===== config.mk =====
export PLATFORM = asap7
export DESIGN_NAME = imem_boot_loader
export DESIGN_NICKNAME = d
export VERILOG_FILES = /design/src/rtl/imem_boot_loader.sv
export SDC_FILE = /design/constraint.sdc
export NUM_CORES = 1
export LEC_CHECK = 0
export ABC_CLOCK_PERIOD_IN_PS = 290
export BUFFER_PORTS_ARGS = -buffer_cell BUFx2_ASAP7_75t_R
export CAP_MARGIN = 30
export CORE_ASPECT_RATIO = 0.5
export CORE_MARGIN = 2.5
export CORE_UTILIZATION = 30
export CORNER = BC
export DETAILED_ROUTE_END_ITERATION = 8
export HOLD_SLACK_MARGIN = 2.0
export SYNTH_ARGS = -nofsm -noshare
export SYNTH_HDL_FRONTEND = slang
export SYNTH_SLANG_ARGS = --single-unit
export TNS_END_PERCENT = 10

===== constraint.sdc =====
# times in ps, capacitances in fF
create_clock -name clk -period 290 [get_ports clk]
set_clock_uncertainty 20 [all_clocks]
set_input_delay 58 -clock clk [delete_from_list [all_inputs] [get_ports clk]]
set_output_delay 58 -clock clk [all_outputs]
set_load 0.5 [all_outputs]

===== src/rtl/imem_boot_loader.sv =====
// Byte-serial boot loader: frames a program image into imem,
// verifies an XOR checksum, then releases the processor.
module imem_boot_loader #(
  parameter int ADDR_W = 6
) (
  input  logic              clk,
  input  logic              rst_n,
  input  logic [7:0]        in_data,
  input  logic              in_valid,
  output logic              in_ready,
  input  logic              restart,
  output logic              imem_we,
  output logic [ADDR_W-1:0] imem_addr,
  output logic [31:0]       imem_wdata,
  output logic              proc_run,
  output logic              load_err,
  output logic [ADDR_W:0]   words_loaded
);

  typedef enum logic [2:0] {
    S_LEN_HI,
    S_LEN_LO,
    S_PAYLOAD,
    S_CHECK,
    S_DONE,
    S_ERROR
  } state_t;

  localparam logic [16:0] CAP = 17'(1) << ADDR_W;

  state_t              state;
  logic [7:0]          len_hi;
  logic [ADDR_W:0]     n_words;
  logic [23:0]         shift;
  logic [1:0]          byte_cnt;
  logic [ADDR_W-1:0]   word_idx;
  logic [7:0]          chk;

  logic                accept;
  logic                in_frame;
  logic [15:0]         n_raw;
  logic                n_bad;
  logic [ADDR_W:0]     wl_next;

  always_comb begin
    in_frame = 1'b0;
    case (state)
      S_LEN_HI,
      S_LEN_LO,
      S_PAYLOAD,
      S_CHECK: in_frame = 1'b1;
      default: in_frame = 1'b0;
    endcase
  end

  assign in_ready = in_frame && !restart;
  assign accept   = in_valid && in_ready;
  assign n_raw    = {len_hi, in_data};
  assign n_bad    = (n_raw == 16'd0) ||
                    ({1'b0, n_raw} > CAP);
  assign wl_next  = words_loaded + 1'b1;

  always_ff @(posedge clk) begin
    if (!rst_n) begin
      state        <= S_LEN_HI;
      len_hi       <= '0;
      n_words      <= '0;
      shift        <= '0;
      byte_cnt     <= '0;
      word_idx     <= '0;
      chk          <= '0;
      imem_we      <= 1'b0;
      imem_addr    <= '0;
      imem_wdata   <= '0;
      proc_run     <= 1'b0;
      load_err     <= 1'b0;
      words_loaded <= '0;
    end else begin
      imem_we <= 1'b0;
      if (restart) begin
        // Already-written words stay in imem; proc_run=0 keeps them idle
        state        <= S_LEN_HI;
        byte_cnt     <= '0;
        word_idx     <= '0;
        chk          <= '0;
        words_loaded <= '0;
        proc_run     <= 1'b0;
        load_err     <= 1'b0;
      end else if (accept) begin
        case (state)
          S_LEN_HI: begin
            len_hi <= in_data;
            state  <= S_LEN_LO;
          end
          S_LEN_LO: begin
            if (n_bad) begin
              state    <= S_ERROR;
              load_err <= 1'b1;
            end else begin
              n_words  <= n_raw[ADDR_W:0];
              byte_cnt <= '0;
              word_idx <= '0;
              chk      <= '0;
              state    <= S_PAYLOAD;
            end
          end
          S_PAYLOAD: begin
            shift    <= {shift[15:0], in_data};
            chk      <= chk ^ in_data;
            byte_cnt <= byte_cnt + 2'd1;
            if (byte_cnt == 2'd3) begin
              imem_we      <= 1'b1;
              imem_addr    <= word_idx;
              imem_wdata   <= {shift, in_data};
              word_idx     <= word_idx + 1'b1;
              words_loaded <= wl_next;
              if (wl_next == n_words) begin
                state <= S_CHECK;
              end
            end
          end
          S_CHECK: begin
            if (in_data == chk) begin
              state    <= S_DONE;
              proc_run <= 1'b1;
            end else begin
              state    <= S_ERROR;
              load_err <= 1'b1;
            end
          end
          default: state <= state;
        endcase
      end
    end
  end

endmodule


==> results list, run 1 <==
* Width of the chip: 26.51 microns
- Number of instances resized during post-cts repair: 0
- Along the worst path, the maximum fanout reaches 48.
* TritonCTS clock tree: built
- 0 antenna diodes ended up in the layout.
* Routed via count: 4,598
- For the worst-skew pair, the clock arrives at the later sink with an insertion delay of 44 ps.
* Overflow after GRT: 0
- Using the TritonRoute via totals, the vias-per-cell ratio works out to 6.832.
- Buffers placed on the I/O ports in this run total 60.
- In the final timing run, aggregate negative setup slack is 0 ps.
* Place WS: 19.37 ps
- Summed over all layers, the routed wires come to 1.383 mm.
* DIE AREA: 417.5 sq um
- Post-CTS Repair Setup Buffers: 0
- Start-to-end type of the worst setup path: register to register
- Filler cells: 1,111
- Number of CTS-inserted buffers: 9
- Summing every instance area after synthesis gives 69.37 sq um.
* Highest achievable clock rate: 3.920 GHz
- Kind of launch point of the worst setup path: register
* Unrepaired setup endpoints after global routing: false
* Ratio of cells with drive above 1 in the final layout: 0.4017
- Number of max-slew violations in the final report: 0
- Largest net degree at the start of global routing: 60
* Synthesized area divided by synthesized cell count: 0.1292 sq um
* Global router's overall resource usage: 0.04016
- Iteration count of the initial detailed-routing pass: 4
* Final-stage net count: 602
- For this design, the slowest cell found on the critical path is DFFHQNx1.
- Via count of the first global-routing pass: 4,368
- Synthesis inferred 106 register bits.
- Counting every instance in the synthesized netlist gives 537.
* DRT M2 WL: 541 microns
- Once detailed placement completed, the half-perimeter wirelength came to 985.9 microns.
- After clock tree synthesis, the clock-pin slew on the worst setup and hold paths is 16 ps.
- The worst setup path is captured at a register.
- M4 routed wirelength: 75 microns
- Portion of the post-synthesis area used by sequential elements: 0.4456
- Remaining design rule violation count: 0
* Syn Nets: 549
* Initial Utilization: 0.3073
- For this run, the number of Yosys warnings is 1.
- Power spread over the standard cell area amounts to 12,690 nW/um^2.
- The run finished with clean final reports.
- Final weighted congestion of routability-driven global placement: 0.5149
- On the worst path, the slowest cell contributes a delay of 49 ps.
- Setup violations remaining at the end of the flow were counted as 0.
- Subtracting the final worst setup slack from the clock period gives 255.1 ps.
- Routed Antenna Nets: 0
- Height of the die: 15.75 microns
- Total of hold buffers inserted after clock tree synthesis: 0
- Worst-Margin Slew: 122.4 ps
* Setup ws final: 34.93 ps
* Number of DRC violations after detailed-routing iteration 0: 124
- The min-delay analysis places its worst path in the category register to register.
- Number of rows in the core area: 39
- The multi-input combinational cells in the finished layout cover a total of 31.58 sq um.
- Of the available clock period, the critical path in the final layout requires 0.8796.
- Synth unique cells: 26
* H-tree lvl count: 3
- # clock sinks: 106
- Clock tree buffer depth: 2
* Global-route wire length before repair: 2.199 mm
- Pin placement for this block handled 61 I/O pins.
- Count of endpoints failing hold in the final timing report: 0
* Max capacitance violation total: 0
- The area growth from synthesis to layout is 12.34%.
* Data required time of the worst path: 305 ps
- Registers take 30.91 sq um.
- Relative slew margins: 0.6175
- Core Region: 225.7 sq um
- Wire segments on M3 add up to 695 microns in the final route.
* CTS Root Buffer Type: BUFx8
* Critical path arrival: 270 ps
* Maximum VDD drop: 3859 uV
- WL per Instance: 2.055 microns
- Core occupancy in the finished layout: 0.3452
- Cells along the critical path: INVx2, OR5x1, OR3x2, BUFx24, NAND2x1, OA211x2
- P_leak: 52.85 nW
cell usage in the layout (no fill, tap or decap), types with 8 or more instances in the layout:
cell,instances
AO21x1,11
OA21x2,24
INVx1,97
BUFx8,9
OR3x1,8
OAI21x1,12
NOR2x1,9
AND2x2,13
OA211x2,79
BUFx2,60
NAND2x1,73
BUFx3,15
AND3x1,12
XNOR2x2,20
DFFHQNx1,106
layout make-up:
class	count	share of cell area
inverters	98	0.05519
repair buffers	77	0.08045
flip-flops and latches	106	0.3966
clock inverters	6	0.01010
multi-input cells	298	0.4052
well taps	78	0.02919
clock buffers	10	0.02320
per-stage QoR:
step / std cells / area (sq um) / power, mW / hold WS [ps]
2_1_floorplan: 537 / 69.37 / 0.6075 / 15.36
3_3_place_gp: 657 / 75.33 / 0.6213 / 16.32
3_5_place_dp: 657 / 75.33 / 0.6212 / 16.48
4_1_cts: 673 / 77.93 / 0.9966 / 16.73
5_1_grt: 673 / 77.93 / 1.012 / 17.63
6_report: 673 / 77.93 / 0.9890 / 16.51
kinds of logic after synthesis:
kind of cell / after synthesis / synth area share
compound gates: 131 / 0.2123
xor+xnor: 22 / 0.05086
buf+inv: 133 / 0.09941
flops: 106 / 0.4456
simple gates: 145 / 0.1919
state kept, by name, summed over array words and instances (netlist names), 2 cells and up:
register	flops
imem_wdata	32
shift	24
chk	8
len_hi	8
n_words	7
words_loaded	7
imem_addr	6
word_idx	6
state	3
byte_cnt	2
synthesized netlist by cell type:
| cell type | number | area [sq um] |
|---|---|---|
| OA21x2 | 24 | 2.449 |
| AO32x1 | 1 | 0.1166 |
| INVx2 | 1 | 0.05832 |
| OA211x2 | 79 | 9.215 |
| AO21x1 | 11 | 0.9623 |
| XOR2x2 | 2 | 0.3208 |
| OR2x2 | 5 | 0.4374 |
| OR5x1 | 4 | 0.4666 |
| OAI21x1 | 12 | 1.400 |
| XNOR2x2 | 20 | 3.208 |
| DFFHQNx1 | 106 | 30.91 |
| AND4x1 | 7 | 0.7144 |
| BUFx2 | 32 | 2.333 |
| AND2x2 | 13 | 1.137 |
| AO31x2 | 1 | 0.2333 |
| NAND3x1 | 2 | 0.3208 |
| BUFx3 | 3 | 0.2624 |
| NOR3x1 | 1 | 0.1604 |
| AND3x1 | 12 | 1.050 |
| NAND2x1 | 73 | 6.386 |
| AND5x1 | 3 | 0.3499 |
| INVx1 | 97 | 4.243 |
| NOR2x1 | 9 | 0.7873 |
| OR3x1 | 9 | 0.7873 |
| OR4x1 | 7 | 0.7144 |
| AOI21x1 | 3 | 0.3499 |
metal layers:
| layer | GRT usage | vias to the layer above | share of wire |
|---|---|---|---|
| M7 | 0 | - | 0 |
| M6 | 0 | 0 | 0 |
| M5 | 0.01498 | 0 | 0.051 |
| M4 | 0.01082 | 65 | 0.054 |
| M3 | 0.08405 | 185 | 0.50 |
| M2 | 0.08451 | 2475 | 0.39 |
| M1 | - | 1873 | - |
power breakdown:
part	switching (mW)	internal [mW]	total [mW]
clock network	0.208	0.180	0.387
logic	0.0259	0.0190	0.0450
registers	0.00251	0.554	0.557
path summary, 6_finish.rpt:
path / to / from / cells after the start / slack (ps)
max: imem_wdata[8]$_SDFFE_PN0P_ / state[0]$_SDFFE_PP0P_ / 6 / 35
min: load_err$_SDFFE_PP0P_ / load_err$_SDFFE_PP0P_ / 1 / 17
max reg2reg: imem_wdata[8]$_SDFFE_PN0P_ / state[0]$_SDFFE_PP0P_ / 6 / 35
min reg2reg: load_err$_SDFFE_PP0P_ / load_err$_SDFFE_PP0P_ / 1 / 17
worst max-delay path: cells and delay by family (launching register included):
kind | cells | cell delay, ps
buffers and inverters | 2 | 46
and+or+nand+nor | 3 | 92
DFF | 1 | 49
AOI/OAI and AO/OA | 1 | 21
Note: power is estimated with default switching activity, not from simulation.
==> run 2, diff against run 1 <==
--- a/config.mk
+++ b/config.mk
@@ -9,6 +9,6 @@
 export BUFFER_PORTS_ARGS = -buffer_cell BUFx2_ASAP7_75t_R
-export CAP_MARGIN = 30
+export CAP_MARGIN = 10
 export CORE_ASPECT_RATIO = 0.5
 export CORE_MARGIN = 2.5
-export CORE_UTILIZATION = 30
+export CORE_UTILIZATION = 59
 export CORNER = BC
@@ -16,2 +16,3 @@
 export HOLD_SLACK_MARGIN = 2.0
+export PLACE_DENSITY = 0.82
 export SYNTH_ARGS = -nofsm -noshare
==> constraint.sdc (replaced) <==
# times in ps, capacitances in fF
create_clock -name clk -period 290 [get_ports clk]
set_clock_uncertainty 20 [all_clocks]
set_input_delay 14.5 -clock clk [delete_from_list [all_inputs] [get_ports clk]]
set_output_delay 14.5 -clock clk [all_outputs]
set_load 0.5 [all_outputs]
==> results list, run 2 (synthesized netlist as in run 1, its figures left out) <==
- The flow ran to the end, and the final reports show no timing, DRC or antenna violations.
- Estimated wirelength of the detail-placed design: 885.9 microns
* Maximum VDD drop: 3556 uV
- Data arrives at the worst endpoint at 279 ps.
* Max capacitance violation total: 0
- Pin placement for this block handled 61 I/O pins.
- Leaving out fill and tap cells, the most frequent cell in the layout is DFFHQNx1.
- The floorplan step set the die height to 12.67 microns.
- Synth-to-Final Area Change: 12.00%
- Largest net degree at the start of global routing: 56
* Number of diodes: 0
* Number of instances resized during post-cts repair: 0
* DIE AREA: 257.6 sq um
- The number of hold violations in the final report came to 0.
* Largest register FFs: 32
- Number of rows in the core area: 27
- The layout has 566 filler cells.
- In the routed layout, each cell is associated on average with a via count of 6.969.
* Final-layout setup total negative slack: 0 ps
* Total of buffers placed on input and output ports: 60
- Final std cells w/o fill: 673
- CTS Root Buffer Type: BUFx4
- Width of the chip: 20.33 microns
- Overall power after layout: 920.4 uW
* H-tree lvl count: 3
- Kind of launch point of the worst setup path: register
- Number of max-slew violations in the final report: 0
- P_leak: 52.04 nW
- For the pin with the worst max-slew slack, the measured transition is 134.6 ps.
- The register with the most flip-flops in the final layout is imem_wdata.
* Routed Antenna Nets: 0
- Unrepaired setup endpoints after global routing: false
- The first global-routing pass estimated 2.069 mm of wire.
- Initial Utilization: 0.6227
- After detailed placement, the design holds a cell count of 622.
- Final critical-path share of the clock period: 0.8855
- Counting the buffers created by CTS gives 9.
- Crit path capture type: register
* Routed via count: 4,690
* Number of DRC violations after detailed-routing iteration 0: 179
- Overflow after GRT: 0
* TritonCTS clock tree: built
* Relative slew margins: 0.5793
- The worst hold path belongs to the class primary input to register.
- The congestion estimate from routability-driven global placement came to 0.5616.
- Iteration count of the initial detailed-routing pass: 4
- Register clock-pin slew on the reported worst setup and hold paths: 21 ps
- The number of setup buffers added after CTS is 0.
- Data required time of the worst path: 312 ps
- # clock sinks: 106
- After routing the design area is 77.70 sq um.
- Commonest non-fill, non-tap cells in the layout: DFFHQNx1 (106), INVx1 (97), BUFx2 (97)
- Power per cell area: 11,850 nW/um^2
* Final-stage net count: 628
- Remaining design rule violation count: 0
- For the worst-skew pair, the clock arrives at the later sink with an insertion delay of 50 ps.
* Post-route minimum period: 256.8 ps
- Core occupancy in the finished layout: 0.6974
* Ratio of cells with drive above 1 in the final layout: 0.4249
* Final setup violating endpoints: 0
- The floorplan step defined a core boundary enclosing 111.4 sq um.
* Area after detailed placement: 73.26 sq um
- The number of global-route vias before repair came to 4,263.
- Start-to-end type of the worst setup path: register to register
* Wire length reported by the detailed router: 1.297 mm
- The largest registers in the layout are imem_wdata x32, shift x24.
- In this run the deepest clock path goes through 2 buffers.
- Total of hold buffers inserted after clock tree synthesis: 37
* Highest achievable clock rate: 3.894 GHz
- WL per Instance: 1.927 microns
- Across every metal layer, demand over resource in global routing totals 0.06052.
- Along the worst path, the maximum fanout reaches 36.
## run 2: metrics by stage
stage / setup WS (ps) / hold WS (ps)
global route: 29.53 / 5.532
global placement: 42.59 / 16.40
floorplan: 53.30 / 0.07139
detailed placement: 37.79 / 16.68
finish: 33.19 / 5.712
CTS: 40.18 / 2.676
## run 2: path summary, 6_finish.rpt
kind | start | endpoint | slack, ps | cells past startpoint
setup / recovery | state[0]$_SDFFE_PP0P_ | imem_wdata[16]$_SDFFE_PN0P_ | 33 | 6
hold / removal | restart | load_err$_SDFFE_PP0P_ | 6 | 6
setup reg to reg | state[0]$_SDFFE_PP0P_ | imem_wdata[16]$_SDFFE_PN0P_ | 33 | 6
hold reg to reg | load_err$_SDFFE_PP0P_ | load_err$_SDFFE_PP0P_ | 17 | 1
## run 2: layout make-up
| class | count | area (sq um) | share of cell area |
|---|---|---|---|
| Sequential cell | 106 | 30.91 | 0.3978 |
| Clock inverter | 2 | 0.2333 | 0.003002 |
| Timing Repair Buffer | 103 | 7.596 | 0.09777 |
| Multi-Input combinational cell | 298 | 31.58 | 0.4065 |
| Inverter | 98 | 4.301 | 0.05536 |
| Tap cell | 54 | 1.575 | 0.02027 |
| Clock buffer | 12 | 1.502 | 0.01933 |
## run 2: power by group
group	leakage (nW)	switching [mW]	internal (mW)
Sequential	17.5	0.00254	0.551
Combinational	33.1	0.0269	0.0223
Clock	1.42	0.182	0.136
Total	52.0	0.211	0.709
## run 2: critical path: stages, from the launching register on
cell and delay [ps]:
DFFHQNx1 51, INVx2 16, OR5x1 34, OR3x2 36, BUFx3 36, NAND2x1 18
OA211x2 21
## run 2: routing by layer
layer | global-route usage | routed length (microns)
M3 | 0.1114 | 588
M2 | 0.1407 | 522
M4 | 0.02625 | 141
M6 | 0 | 0
M7 | 0 | 0
M5 | 0.01674 | 43
==> run 3, diff against run 2 <==
- ABC_CLOCK_PERIOD_IN_PS: 290 -> 278
- CORE_MARGIN: 2.5 -> default
- clock period: 290 -> 278 ps (I/O delays scaled with it)
==> results list, run 3 (synthesized netlist as in run 1, its figures left out) <==
- The run finished with clean final reports.
- Remaining design rule violation count: 0
* H-tree lvl count: 3
* Number of CTS-inserted buffers: 9
* Reg-to-reg slack, setup: 16 ps
* Critical path origin: state[0]$_SDFFE_PP0P_
- Top-level port count: 61
* Min-Delay Path Class: primary input to register
* Wire length reported by the detailed router: 1.204 mm
- Routed Antenna Nets: 0
- The pre-antenna-repair detailed-routing pass consisted of 4 iterations.
- CTS Root Buffer Type: BUFx4
- Average via count per standard cell: 6.959
- Data required time of the worst path: 301 ps
- Post-CTS Repair Setup Buffers: 0
- The number of antenna diodes in the final layout is 0.
* Global router's overall resource usage: 0.09035
- STA puts the critical path data arrival time at 285 ps.
* Largest register FFs: 32
- Ratio of cells with drive above 1 in the final layout: 0.4304
- Dividing the detail-routed wire length by the instance count gives 1.768 microns.
* Crit path capture type: register
- Largest Register: imem_wdata
* Estimated wirelength of the detail-placed design: 786.6 microns
- Largest registers ranked by flip-flop count: imem_wdata x32, shift x24
* Height of the die: 9.667 microns
* Commonest non-fill, non-tap cells in the layout: DFFHQNx1 (106), BUFx2 (98), INVx1 (97)
- Highest achievable clock rate: 3.812 GHz
- Post-route minimum period: 262.4 ps
- For this block, wires on M2 add up to 495 microns.
- Endpoint of the worst register-to-register path: imem_wdata[1]$_SDFFE_PN0P_
- The worst setup path is launched from a register.
* Start-to-end type of the worst setup path: register to register
- Leaving out fill and tap cells, the most frequent cell in the layout is DFFHQNx1.
- The critical path ends at imem_wdata[1]$_SDFFE_PN0P_.
* Worst-Margin Slew: 150.0 ps
- Unrepaired setup endpoints after global routing: false
- Reg-to-reg critical path startpoint: state[0]$_SDFFE_PP0P_
- TritonCTS built the clock tree.
- Setup total negative slack on the finished layout was measured at 0 ps.
- Wire segments on M4 add up to 121 microns in the final route.
- Final weighted congestion of routability-driven global placement: 0.5730
- The die is 17.33 microns wide.
- Routed via count: 4,739
- Maximum VDD drop: 4660 uV
* Initial Utilization: 0.6005
- Summed over all nets, wire length on M3 after detailed routing comes to 547 microns.
- P_leak: 52.47 nW
- Core Region: 115.5 sq um
- The tool flagged a number of max-cap violations equal to 0.
* Number of max-slew violations in the final report: 0
* Clock tree buffer depth: 2
* Total of buffers placed on input and output ports: 60
* Filler cells: 582
- Power per cell area: 12,200 nW/um^2
* Clock latency reported for the late side of the worst-skew pair: 50 ps
- Post-CTS repair changed the size of 0 cells.
- Via count of the first global-routing pass: 4,342
- Worst-case reg-to-reg path depth: 7
- Clock-pin slew was measured on the worst setup and hold paths at 22 ps.
- Number of rows in the core area: 28
* Overall power after layout: 956.1 uW
* Final-stage net count: 632
- Core occupancy in the finished layout: 0.6782
- Along the worst path, the maximum fanout reaches 26.
- Compared with the post-synthesis result, the final layout area differs by 12.95%.
- Largest net degree at the start of global routing: 56
* Final setup violating endpoints: 0
* Total of hold buffers inserted after clock tree synthesis: 38
* Count of endpoints failing hold in the final timing report: 0
- Final critical-path share of the clock period: 0.9437
- The first global-routing pass estimated 1.965 mm of wire.
* DIE AREA: 167.6 sq um
* Relative slew margins: 0.5314
* Overflow after GRT: 0
* # clock sinks: 106
- Number of DRC violations after detailed-routing iteration 0: 135
==> run 3: cell count changes in the layout (fill, tap and decap cells not counted) <==
cell / change
BUFx3: +2
BUFx4f: +3
BUFx6f: +1
BUFx12: -2
BUFx2: +1
CKINVDCx5p33: +1
==> run 3: report_power, final <==
part	switching, mW	internal, mW
combinational	0.0284	0.0239
sequential	0.00276	0.574
clock	0.203	0.123
total	0.235	0.721
==> run 3: through the flow <==
step                      hold WS (ps)  setup slack [ps]  cell area [sq um]  cells
after global placement           16.50             32.64              73.64    627
after global routing             6.178             9.096              78.35    681
after floorplan                -0.5286             41.30              69.37    537
final                            6.176             15.64              78.35    681
after CTS                        4.657             21.10              78.35    681
after detailed placement         16.52             29.47              73.64    627
==> run 3: routing by layer <==
metal / vias to the layer above / share of wire / GRT usage
M5: 0 / 0.033 / 0.02461
M6: 0 / 0 / 0
M2: 2501 / 0.41 / 0.2089
M1: 1933 / - / -
M7: - / 0 / 0
M4: 52 / 0.10 / 0.03055
M3: 253 / 0.45 / 0.1753
==> run 3: layout make-up <==
cell class / count / area (sq um) / area share
Inverter: 98 / 4.301 / 0.05489
Tap cell: 56 / 1.633 / 0.02084
Timing Repair Buffer: 107 / 7.990 / 0.1020
Clock inverter: 3 / 0.5540 / 0.007071
Sequential cell: 106 / 30.91 / 0.3945
Clock buffer: 13 / 1.385 / 0.01768
Multi-Input combinational cell: 298 / 31.58 / 0.4031
==> run 3: worst max-delay path: stages, from the launching register on <==
cell and delay, ps:
DFFHQNx1 52, INVx2 16, OR5x1 34, OR3x2 40, BUFx3 34, NAND2x1 14
OA211x2 21, BUFx2 13
==> run 3: worst min path at each step <==
stage	start	to	slack (ps)	cells past startpoint
floorplan	in_data[7]	shift[7]$_SDFFE_PN0P_	-0.5	1
global placement	load_err$_SDFFE_PP0P_	load_err$_SDFFE_PP0P_	16	1
detailed placement	load_err$_SDFFE_PP0P_	load_err$_SDFFE_PP0P_	17	1
CTS	rst_n	state[1]$_SDFFE_PP0P_	5	4
global route	rst_n	state[1]$_SDFFE_PP0P_	6	4
finish	rst_n	state[1]$_SDFFE_PP0P_	6	4
